### src/rtl/muldiv_unit_pkg.sv
// Shared definitions for the iterative multiply/divide unit: funct3 op-codes,
// FSM state encodings and operand-signedness helpers. Decode uses the same
// op-code names so both sides agree on the funct3 mapping.
package muldiv_unit_pkg;

  // funct3 op-codes (RV32M/RV64M)
  localparam logic [2:0] FUNC_MUL    = 3'b000;
  localparam logic [2:0] FUNC_MULH   = 3'b001;
  localparam logic [2:0] FUNC_MULHSU = 3'b010;
  localparam logic [2:0] FUNC_MULHU  = 3'b011;
  localparam logic [2:0] FUNC_DIV    = 3'b100;
  localparam logic [2:0] FUNC_DIVU   = 3'b101;
  localparam logic [2:0] FUNC_REM    = 3'b110;
  localparam logic [2:0] FUNC_REMU   = 3'b111;

  // Sequencer states
  typedef enum logic [1:0] {
    IDLE   = 2'd0,
    CALC   = 2'd1,
    FINISH = 2'd2
  } muldiv_state_e;

  // Divide ops all have funct3[2] set.
  function automatic logic is_div_op(input logic [2:0] f);
    return f[2];
  endfunction

  // operand1 is signed for everything except MULHU, DIVU and REMU.
  function automatic logic op1_signed(input logic [2:0] f);
    return (f != FUNC_MULHU) && !(f[2] && f[0]);
  endfunction

  // operand2 is signed only for MUL, MULH, DIV and REM.
  function automatic logic op2_signed(input logic [2:0] f);
    return (f == FUNC_MUL) || (f == FUNC_MULH) ||
           (f == FUNC_DIV) || (f == FUNC_REM);
  endfunction

endpackage

### src/rtl/muldiv_unit.sv
// Iterative RV32M/RV64M multiply/divide unit. Radix-2 shift-add multiply and
// restoring divide on operand magnitudes, one step per cycle over XLEN cycles,
// with a shared 2*XLEN accumulator holding {product} or {remainder, quotient}.
// Divide-by-zero and signed-overflow divides skip CALC entirely.
//
// state  | meaning
// IDLE   | waiting for start; latches operands and magnitudes on accept
// CALC   | one shift-add / shift-subtract step per cycle, counter counts down
// FINISH | first cycle: sign-correct and register result; second: done pulse
module muldiv_unit
  import muldiv_unit_pkg::*;
#(
  parameter int XLEN = 32
) (
  input  logic            clk,
  input  logic            rst,
  input  logic            start,
  input  logic [2:0]      func,
  input  logic [XLEN-1:0] operand1,
  input  logic [XLEN-1:0] operand2,
  output logic            busy,
  output logic            done,
  output logic [XLEN-1:0] result
);

  localparam int              CW       = $clog2(XLEN + 1);
  localparam logic [CW-1:0]   CNT_INIT = CW'(XLEN);
  localparam logic [CW-1:0]   CNT_ONE  = CW'(1);
  localparam logic [XLEN-1:0] MOST_NEG = {1'b1, {(XLEN-1){1'b0}}};

  muldiv_state_e     state_q;
  logic [2:0]        func_q;
  logic [2*XLEN-1:0] acc_q;
  logic [XLEN-1:0]   b_q;
  logic [CW-1:0]     cnt_q;
  logic              neg_q;
  logic              rem_neg_q;
  logic              special_q;
  logic              busy_q;
  logic              done_q;
  logic [XLEN-1:0]   result_q;

  logic              s1, s2;
  logic [XLEN-1:0]   mag1, mag2;
  logic              div_zero, div_ovf;
  logic [XLEN-1:0]   special_val;
  logic [XLEN:0]     mul_sum;
  logic [XLEN:0]     div_trial;
  logic [2*XLEN-1:0] mul_acc_d;
  logic [2*XLEN-1:0] div_acc_d;
  logic [2*XLEN-1:0] prod_fix;
  logic [XLEN-1:0]   quo_fix, rem_fix;
  logic [XLEN-1:0]   result_d;

  // Decode the incoming request: signs, magnitudes and early-out cases.
  always_comb begin
    s1          = op1_signed(func) & operand1[XLEN-1];
    s2          = op2_signed(func) & operand2[XLEN-1];
    mag1        = s1 ? (~operand1 + 1'b1) : operand1;
    mag2        = s2 ? (~operand2 + 1'b1) : operand2;
    div_zero    = is_div_op(func) && (operand2 == '0);
    div_ovf     = is_div_op(func) && !func[0] &&
                  (operand1 == MOST_NEG) && (operand2 == '1);
    special_val = '0;
    if (div_zero) begin
      special_val = func[1] ? operand1 : '1;
    end else if (div_ovf) begin
      special_val = func[1] ? '0 : operand1;
    end
  end

  // One iteration step for each algorithm, computed from the accumulator.
  always_comb begin
    mul_sum   = {1'b0, acc_q[2*XLEN-1:XLEN]} + (acc_q[0] ? {1'b0, b_q} : '0);
    mul_acc_d = {mul_sum, acc_q[XLEN-1:1]};
    div_trial = acc_q[2*XLEN-1:XLEN-1] - {1'b0, b_q};
    if (!div_trial[XLEN]) begin
      div_acc_d = {div_trial[XLEN-1:0], acc_q[XLEN-2:0], 1'b1};
    end else begin
      div_acc_d = {acc_q[2*XLEN-2:0], 1'b0};
    end
  end

  // Sign correction and result selection, registered on the first FINISH cycle.
  always_comb begin
    prod_fix = neg_q     ? (~acc_q + 1'b1) : acc_q;
    quo_fix  = neg_q     ? (~acc_q[XLEN-1:0] + 1'b1) : acc_q[XLEN-1:0];
    rem_fix  = rem_neg_q ? (~acc_q[2*XLEN-1:XLEN] + 1'b1) : acc_q[2*XLEN-1:XLEN];
    result_d = '0;
    if (special_q) begin
      result_d = acc_q[XLEN-1:0];
    end else begin
      case (func_q)
        FUNC_MUL:                 result_d = prod_fix[XLEN-1:0];
        FUNC_MULH, FUNC_MULHSU,
        FUNC_MULHU:               result_d = prod_fix[2*XLEN-1:XLEN];
        FUNC_DIV, FUNC_DIVU:      result_d = quo_fix;
        default:                  result_d = rem_fix;
      endcase
    end
  end

  // Sequencer and datapath registers; all outputs come straight from flops.
  always_ff @(posedge clk) begin
    if (rst) begin
      state_q   <= IDLE;
      func_q    <= '0;
      acc_q     <= '0;
      b_q       <= '0;
      cnt_q     <= '0;
      neg_q     <= 1'b0;
      rem_neg_q <= 1'b0;
      special_q <= 1'b0;
      busy_q    <= 1'b0;
      done_q    <= 1'b0;
      result_q  <= '0;
    end else begin
      case (state_q)
        IDLE: begin
          done_q <= 1'b0;
          if (start) begin
            func_q    <= func;
            neg_q     <= s1 ^ s2;
            rem_neg_q <= s1;
            cnt_q     <= CNT_INIT;
            busy_q    <= 1'b1;
            if (div_zero || div_ovf) begin
              acc_q     <= {{XLEN{1'b0}}, special_val};
              b_q       <= '0;
              special_q <= 1'b1;
              state_q   <= FINISH;
            end else begin
              // Multiply: b_q is the multiplicand, low half the multiplier.
              // Divide: b_q is the divisor, low half the dividend.
              acc_q     <= {{XLEN{1'b0}}, is_div_op(func) ? mag1 : mag2};
              b_q       <= is_div_op(func) ? mag2 : mag1;
              special_q <= 1'b0;
              state_q   <= CALC;
            end
          end
        end
        CALC: begin
          acc_q <= is_div_op(func_q) ? div_acc_d : mul_acc_d;
          cnt_q <= cnt_q - CNT_ONE;
          if (cnt_q == CNT_ONE) begin
            state_q <= FINISH;
          end
        end
        FINISH: begin
          if (!done_q) begin
            done_q   <= 1'b1;
            result_q <= result_d;
          end else begin
            done_q  <= 1'b0;
            busy_q  <= 1'b0;
            state_q <= IDLE;
          end
        end
        default: begin
          state_q <= IDLE;
          done_q  <= 1'b0;
          busy_q  <= 1'b0;
        end
      endcase
    end
  end

  assign busy   = busy_q;
  assign done   = done_q;
  assign result = result_q;

endmodule

### config.mk
export PLATFORM = ihp-sg13g2
export DESIGN_NAME = muldiv_unit
export DESIGN_NICKNAME = d
export VERILOG_FILES = /design/src/rtl/muldiv_unit_pkg.sv /design/src/rtl/muldiv_unit.sv
export SDC_FILE = /design/constraint.sdc
export NUM_CORES = 1
export LEC_CHECK = 0
export BUFFER_PORTS_ARGS = -buffer_cell sg13g2_buf_1
export CORE_ASPECT_RATIO = 0.8
export CORE_MARGIN = 25
export CORE_UTILIZATION = 23
export DETAILED_ROUTE_END_ITERATION = 7
export PLACE_DENSITY = 0.35
export SLEW_MARGIN = 10
export SYNTH_ARGS = -nofsm -noshare
export SYNTH_HDL_FRONTEND = slang
export SYNTH_SLANG_ARGS = --single-unit
### constraint.sdc
create_clock -name clk -period 3.08 [get_ports clk]
set_input_delay 0.616 -clock clk [delete_from_list [all_inputs] [get_ports clk]]
set_output_delay 0.616 -clock clk [all_outputs]
set_load 0.01 [all_outputs]
* Yosys cells after proc, flatten, opt, wreduce, memory -nomap -nowiden
Cells that the tools add are included.
** Cells by class
- Mux-type cells :: 33
- Magnitude comparators :: 0
- Eq/ne operators :: 17
- Multipliers :: 0
- Reduce and logical (&&, ||, !) cells :: 24
- Shifts and indexed selects :: 0
- Add/sub/neg operators :: 8
- Bitwise gates (word level) :: 10
- Divide/modulo/power cells :: 0
** Operators by type and width (number)
- $mux W32 :: 14
- $mux W64 :: 4
- $add A32 B1 Y32 const B :: 4
- $not A32 Y32 :: 4
- $pmux W64 S2 :: 1
- $pmux W32 S3 :: 1
- $add A64 B1 Y64 const B :: 1
- $eq A32 B32 Y1 const B :: 2
- $not A64 Y64 :: 1
- $add A32 B32 Y33 :: 1
- $sub A33 B32 Y33 :: 1
- $logic_not A32 Y1 :: 1
- $eq A3 B3 Y1 const B :: 4
- $pmux W6 S2 :: 1
- $mux W2 :: 4
- $eq A3 B1 Y1 const B :: 2
- $eq A3 B2 Y1 const B :: 2
- $eq A6 B1 Y1 const B :: 1
- $logic_and A1 B1 Y1 :: 6
- $logic_not A3 Y1 :: 2
- $mux W6 :: 1
- $ne A2 B2 Y1 const B :: 3
- $pmux W2 S3 :: 1
- $reduce_and A2 Y1 :: 3
- other kinds (17) :: 27
** Storage, ports and cells
- Memories :: 0
- Latch bits :: 0
- ROM bits :: 0
- Register bits after elaboration :: 144
- RAM bits :: 0
- Output and inout port bits :: 34
- Input bits :: 70

* Longest topological paths before layout
Gate-level depths: netlist (run 1).
- Word-level depth :: 10
- Gate-level depth with buffers :: 21

* Worst setup path after synthesis (run 1)
Ideal clock, no wire load.
- Path kind :: input-to-reg
- From :: input port operand1[0]
- To :: register acc_q[29]
- Slack :: 241 ps
- Data arrival time :: 2720 ps
- Cell stages on the path :: 20
- Data required time :: 2961 ps
- Cells stage by stage :: buf_4 > or4_1 > buf_2 > nor4_2 > nand4_1 > buf_2 > or4_1 > buf_2 > nand2b_1 > nor2_1 > nand2b_2 > nor3_1 > nor2b_1 > a21o_1 > buf_8 > buf_16 > a21oi_1 > o21ai_1 > a221oi_1 > a21o_1
** On the way
- Word-level cells in the longest chain between the ends :: 8
- Elaborated cells between the ends (all ways) :: 13
** RTL lines
- from (decl) :: RTL line muldiv_unit.sv:19 : input logic [XLEN-1:0] operand1,
- parallel branches: the longest is 5 deep, another holds $add A32 B1 Y32
- $mux W32 (*) :: RTL line muldiv_unit.sv:127 : if (div_zero || div_ovf) begin
- $mux W64 (*) :: RTL line muldiv_unit.sv:121 : if (start) begin
- $pmux W64 S2 (*) :: RTL line muldiv_unit.sv:118 : case (state_q)
- to (signal assigned) :: RTL line muldiv_unit.sv:128 : acc_q <= {{XLEN{1'b0}}, special_val};
- to (signal assigned) :: RTL line muldiv_unit.sv:135 : acc_q <= {{XLEN{1'b0}}, is_div_op(func) ? mag1 : mag2};
- to (signal assigned) :: RTL line muldiv_unit.sv:143 : acc_q <= is_div_op(func_q) ? div_acc_d : mul_acc_d;
- to (decl) :: RTL line muldiv_unit.sv:33 : logic [2*XLEN-1:0] acc_q;
Mark *: on every way between the ends. The select of a mux whose other input is x is not followed.
A chain may end at the register's enable or synchronous reset.

* Final worst setup path (run 1)
- From :: register acc_q[0]
- To :: register acc_q[61]
** On the way
- Word-level cells in the longest chain between the ends :: 4
** RTL lines
- $mux W32 :: RTL line muldiv_unit.sv:74 : mul_sum = {1'b0, acc_q[2*XLEN-1:XLEN]} + (acc_q[0] ? {1'b0, b_q} : '0);
- $add A32 B32 Y33 :: RTL line muldiv_unit.sv:74
- $mux W64 :: RTL line muldiv_unit.sv:143
- $pmux W64 S2 :: RTL line muldiv_unit.sv:118
Every way passes these cells.

==> results of run 1 <==
## flip-flops by register name, summed over array words and instances, names as in the netlist
register	flops
done	1
result	32
special_q	1
rem_neg_q	1
state_q	2
func_q	3
cnt_q	6
acc_q	64
b_q	32
neg_q	1
busy	1
## worst reg2reg max path: stages, from the launching register on
cell      delay, ps
dfrbpq_2        220
buf_1            90
inv_1            50
buf_2           190
nor2_1           80
nor4_1          140
nand3_1         150
a221oi_1        250
buf_2           160
o21ai_1          90
buf_4           100
o21ai_1         100
a221oi_1        120
a221oi_1        230
buf_2           140
nand2_2          80
buf_1            90
a221oi_1        180
nor3_2           90
and3_1           80
or3_1           140
## metal layers
| layer | vias to the layer above | part of all wire [%] | GRT usage, % |
|---|---|---|---|
| Metal1 | 9392 | - | - |
| Metal2 | 8801 | 44 | 16.8 |
| Metal3 | 391 | 53 | 16.4 |
| Metal4 | 34 | 1.8 | 0.0963 |
| Metal5 | - | 0.86 | 0.222 |
## area by class of cell
type / count / area share (%)
tie: 144 / 3.03
timing repair buffer: 464 / 10.1
inverter: 79 / 1.25
clock inverter: 16 / 0.252
clock buffer: 49 / 6.44
multi-input combinational: 2024 / 58.4
sequential: 144 / 20.5
## cells in the final DEF (no fill, tap or decap), types with 2 or more instances in the layout
cell and n:
buf_1 429, o21ai_1 322, nand2_1 305, nor2_1 235, a21oi_1 229, xnor2_1 196
tiehi 144, dfrbpq_1 139, inv_1 94, nand2b_1 75, nand3_1 73, a22oi_1 67
a221oi_1 64, xor2_1 58, buf_16 49, or2_1 48, nor3_1 46, nand4_1 44
nor2b_1 42, and2_1 39, nor4_1 35, a21o_1 34, buf_2 27, mux2_1 26
nand3b_1 21, and3_1 16, or4_1 13, or3_1 10, and4_1 8, nor4_2 7
dfrbpq_2 5, buf_4 5, nor3_2 4, buf_8 3, nand2_2 2, nor2b_2 2
## final timing paths
check | cells after the start | endpoint | start | slack [ps]
setup / recovery | 20 | acc_q[61] | acc_q[0] | 200
hold / removal | 2 | result[29] | result[29] | 280
setup reg to reg | 20 | acc_q[61] | acc_q[0] | 200
hold reg to reg | 2 | result[29] | result[29] | 280
## timing repair
action,4_1_cts,5_1_grt
pin swaps,1,7
gates resized for setup,0,13
setup buffers,1,4
endpoints found under the setup margin,5,19
endpoints found under the hold margin,0,0
## through the flow
step                hold WS, ps  setup TNS (ps)
finish                      278               0
global route                297               0
CTS                         285               0
detailed placement          278            -173
global placement            277           -59.3
floorplan                   278               0
## kinds of logic (layout without fill, tap and decap cells)
kind of cell	Yosys count	in the layout	synth area share (%)
AOI/OAI and AO/OA	717	717	23.2
muxes	26	26	1.54
buffers and inverters	432	608	11.1
and+or+nand+nor	1027	1027	29.1
xor gates and xnor gates	254	254	12.1
DFF	144	144	23.1
other	1	144	0.0237
## power groups by stage
stage,logic (W),registers (W),clock network (W)
after global placement,0.00187,0.00286,0
after detailed placement,0.00186,0.00286,0
after CTS,0.00187,0.00284,0.00329
final,0.00188,0.00284,0.00325
after global routing,0.00208,0.00286,0.00338
after floorplan,0.00129,0.00275,0
==> flow_summary_export.csv, run 1 <==
group,metric,value,unit
outcome,status,"finished with violations",
outcome,violations,"max-fanout violations",
placement,dp_hpwl,96300,microns
sta,final.period_utilization,93.5,%
clock_network,cts_tree,"built",
global_route,antenna_found_initial,0,
yosys,yosys-top-cells-area,"dfrbpq_1 (23%), o21ai_1 (9.6%), xnor2_1 (9.3%)",
pwr,pwr-share-comb,23.6,%
drt,ant_nets,0,
clock_network,insertion_delay,320,ps
layout,finalCoreUtilization,26.4,%
placement,io_buffers,103,
sta,skew,11.9,ps
drt,wl,113000,microns
sta,finalHoldViolations,0,
global_route,grt_pass1_vias,19609,
yosys,yosys-top-cells-count,"o21ai_1 (322), nand2_1 (305), buf_1 (260)",
clock_network,htreeDepth,5,
drt,wl_metal4,2090,microns
drt,wl_metal2,49700,microns
worst_setup_path,cp.required,3280,ps
sta,slew_headroom,75.6,%
placement,place_area,32100,sq um
job,drv_cap,0,
die,tap_cells,0,
drt,drc,0,
placement,dp_cells,2850,
die,fp.dieH,376,microns
layout,regArea,7060,sq um
layout,drive_gt1_share,3.70,%
yosys,synth_seq_cells,144,
clock_network,clock_path_buffers,3,
pwr,p_leak,6100,nW
global_route,grt_pass1_wl,160000,microns
drt,wire_per_inst,38.7,microns
drt,dr.pass1.iters,5,
yosys,syn-instance-count,2601,
worst_setup_path,arrival,3080,ps
yosys,yosys.cell_count.top_type,"o21ai_1",
yosys,avgSynthCellArea,11.8,sq um
die,core-area,131000,sq um
pwr,p_int,0.00566,W
yosys,yosys_warnings,1,
worst_setup_path,cp_top_family,"compound AO/OA/AOI/OAI gates",
clock_network,root_buffer,"buf_16",
die,num_io_pins,104,
pwr,pwr_density_cell,231,nW/um^2
placement,routabilityCongestion,0.537,
clock_network,cts_made_buffers,49,
die,dieArea,172000,sq um
layout,postLayoutCellArea,34500,sq um
pwr,p_seq_share,35.7,%
worst_setup_path,start_kind,"flip-flop",
global_route,grt_overflow,0,
worst_setup_path,path_cells,"buf_1 > inv_1 > buf_2 > nor2_1 > nor4_1 > nand3_1 > a221oi_1 > buf_2 > o21ai_1 > buf_4 > o21ai_1 > a221oi_1 > a221oi_1 > buf_2 > nand2_2 > buf_1 > a221oi_1 > nor3_2 > and3_1 > or3_1",
yosys,synth_area_leader_cell,"dfrbpq_1",
worst_setup_path,slowest_stage,"a221oi_1",
sta,drv_fanout,1,
worst_setup_path,criticalPathCategory,"reg -> reg",
min_path,hold_class,"reg -> reg",
layout,syn_to_final_growth,12.8,%
layout,multi_input_area,20200,sq um
pwr,p_sw_share,28.9,%
global_route,track_usage,8.41,%
die,num_rows,85,
yosys,seq_area_frac_synth,23.1,%
drt,post_drt_via_cell_ratio,6.38,
layout,antennaDiodeCount,0,
worst_setup_path,cpPeakStageDelay,250,ps
die,chipWidth,458,microns
layout,fillers,9389,
clock_network,hold_buffers,0,
drt,vias,18618,
yosys,synth_top_cell_area_share,23.1,%
pwr,p_switching,0.00230,W
sta,fin_crit,2880,ps
sta,slew_viol_final,0,
pwr,power.share.clock,40.7,%
placement,pre_cts_ws,-70.2,ps
worst_setup_path,worstPathMaxFanout,7,
drt,drt_iter0_drc,1008,
layout,final_nets,2976,
sta,setup_viol,0,
layout,post_layout_nonfiller_instances,2920,
yosys,synth_area,30600,sq um
yosys,synth.distinct_cells,38,
clock_network,path_clk_slew,20,ps
clock_network,cts_sinks,144,
worst_setup_path,cpMostUsedCell,"a221oi_1",
drt,wl_metal3,60100,microns
die,initial_core_util,23.4,%
worst_setup_path,path_buf_inv,7,
sta,worst_slew_pin_slew,612,ps
sta,setup_ws,199,ps
sta,grt_setup_unrepaired,"false",
worst_setup_path,cp-end-kind,"flip-flop",
pwr,peakVddDrop,6820,uV
sta,fmax,0.347,GHz
yosys,synth_ff_type,"dfrbpq_1",
global_route,grt_max_degree,17,
pwr,finalPower,0.00797,W
Power figures use the tool's default switching activity.
==> run 2, diff against run 1 <==
- PLACE_DENSITY: 0.35 -> unset
- PLACE_DENSITY_LB_ADDON: unset -> 0.05
- REMOVE_ABC_BUFFERS: unset -> 1
==> run 2 against run 1 <==
Compared with the run above:
- the flow still finishes with violations (max-fanout violations)
- worst setup slack hardly changed
- sequential cell count stayed put
- hold slack better by 7.3 ps
- via count is 1.4% higher
- first-iteration DRC count is 7.7% lower
- clock skew is 2.2 ps lower
- routed wire length is 2.3% higher
- largest power group unchanged
==> flow_summary_export.csv, run 2 (synthesis gave the netlist of run 1 again) <==
group,metric,value,unit
pwr,peakVddDrop,7150,uV
worst_setup_path,r2r-end,"acc_q[59]",
layout,largest_register,"acc_q",
worst_setup_path,worstRegToRegCells,20,
min_path,min-delay-start,"result[24]",
worst_setup_path,worstPathMaxFanout,6,
worst_setup_path,cp-end-kind,"flip-flop",
sta,fin_hold_ws,285,ps
clock_network,path_clk_slew,20,ps
min_path,hold_class,"reg -> reg",
layout,layout_commonest_cell,"buf_1",
drt,wire_per_inst,39.1,microns
sta,slew_viol_final,0,
layout,layout_common_cells,"buf_1 (440), o21ai_1 (322), nand2_1 (305)",
sta,grt_setup_unrepaired,"true",
clock_network,cts_sinks,144,
die,chipWidth,458,microns
global_route,track_usage,8.66,%
die,num_rows,85,
clock_network,clock_path_buffers,3,
worst_setup_path,criticalPathCategory,"reg -> reg",
layout,final_nets,3008,
drt,vias,18881,
global_route,grt_pass1_wl,164000,microns
clock_network,insertion_delay,320,ps
die,core-area,131000,sq um
sta,slew_headroom,70.2,%
global_route,antenna_found_initial,0,
placement,routabilityCongestion,0.497,
drt,post_drt_via_cell_ratio,6.40,
sta,drv_fanout,1,
drt,drt_iter0_drc,930,
global_route,grt_pass1_vias,19938,
die,tap_cells,0,
drt,drc,0,
min_path,hold_end,"result[24]",
clock_network,hold_buffers,0,
worst_setup_path,arrival,3050,ps
sta,finalHoldViolations,0,
sta,worst_slew_pin_slew,748,ps
pwr,pwr_density_cell,228,nW/um^2
worst_setup_path,reg2reg_slack,200,ps
sta,skew,9.76,ps
drt,wl,116000,microns
die,dieArea,172000,sq um
layout,largest_reg_flops,64,
drt,ant_nets,0,
die,fp.dieH,376,microns
placement,io_buffers,103,
die,num_io_pins,104,
outcome,status,"finished with violations",
sta,final.period_utilization,93.5,%
layout,antennaDiodeCount,0,
worst_setup_path,cp.required,3250,ps
clock_network,cts_tree,"built",
placement,pre_cts_ws,35.3,ps
worst_setup_path,start_kind,"flip-flop",
clock_network,htreeDepth,5,
outcome,violations,"max-fanout violations",
sta,fmax,0.347,GHz
layout,drive_gt1_share,4.30,%
global_route,grt_overflow,0,
min_path,hold_depth,2,
sta,setup_ws,199,ps
placement,dp_hpwl,97700,microns
sta,setup_viol,0,
sta,fin_crit,2880,ps
clock_network,cts_made_buffers,49,
clock_network,root_buffer,"buf_16",
layout,syn_to_final_growth,14.3,%
global_route,grt_max_degree,17,
die,initial_core_util,23.4,%
worst_setup_path,regToRegStartpoint,"acc_q[33]",
pwr,p_leak,6070,nW
job,drv_cap,0,
drt,dr.pass1.iters,4,
run 2: critical path: stages (launching register included):
cell	delay, ps
dfrbpq_1	220
or2_1	140
a221oi_1	140
buf_2	130
nor3_2	60
o21ai_1	120
buf_4	140
a221oi_1	110
buf_2	140
o21ai_1	120
buf_4	140
o21ai_1	70
a221oi_1	220
buf_2	170
o21ai_1	120
nand2_2	80
buf_1	80
a21o_1	70
nand4_1	130
a221oi_1	200
nand4_1	150
run 2: layout make-up:
| type | count | area, sq um |
|---|---|---|
| clock inverter | 16 | 87.1 |
| tie | 144 | 1050 |
| sequential | 144 | 7060 |
| clock buffer | 49 | 2220 |
| timing repair buffer | 496 | 3960 |
| multi-input combinational | 2024 | 20200 |
| inverter | 79 | 432 |
| fill | 9402 | 95800 |
run 2: worst max path at each step:
stage / start / endpoint / cells after the start
4_1_cts: acc_q[33] / acc_q[59] / 19
5_1_grt: acc_q[0] / acc_q[59] / 19
6_report: acc_q[33] / acc_q[59] / 20
3_3_place_gp: acc_q[33] / acc_q[59] / 19
3_5_place_dp: operand1[0] / acc_q[29] / 17
2_1_floorplan: acc_q[0] / acc_q[61] / 14
run 2: layer usage:
metal / track usage [%] / wire, microns / part of all wire (%)
Metal3: 15.8 / 57700 / 50
Metal5: 0.0766 / 325 / 0.28
Metal2: 18.8 / 54600 / 47
Metal4: 0.135 / 2940 / 2.5
run 2: timing repair:
action / in CTS / in global routing
endpoints found under the setup margin: 0 / 31
setup buffers: 0 / 5
resized for setup: 0 / 9
run 2: where the power goes:
group          total, W  switching, W  internal (W)
Combinational   0.00183       0.00119      0.000644
Clock           0.00327      0.000942       0.00232
Sequential      0.00286      0.000140       0.00272
run 2: through the flow:
stage          TNS (ps)  area [sq um]  util [%]  std cells  total power (W)
2_1_floorplan      -467         28700         -       2391          0.00389
3_3_place_gp          0         32600      24.9       2882          0.00471
3_5_place_dp          0         32600      24.9       2882          0.00470
4_1_cts               0         34900      26.7       2947          0.00801
5_1_grt           -38.5         35000      26.7       2952          0.00833
6_report              0         35000      26.7       2952          0.00796
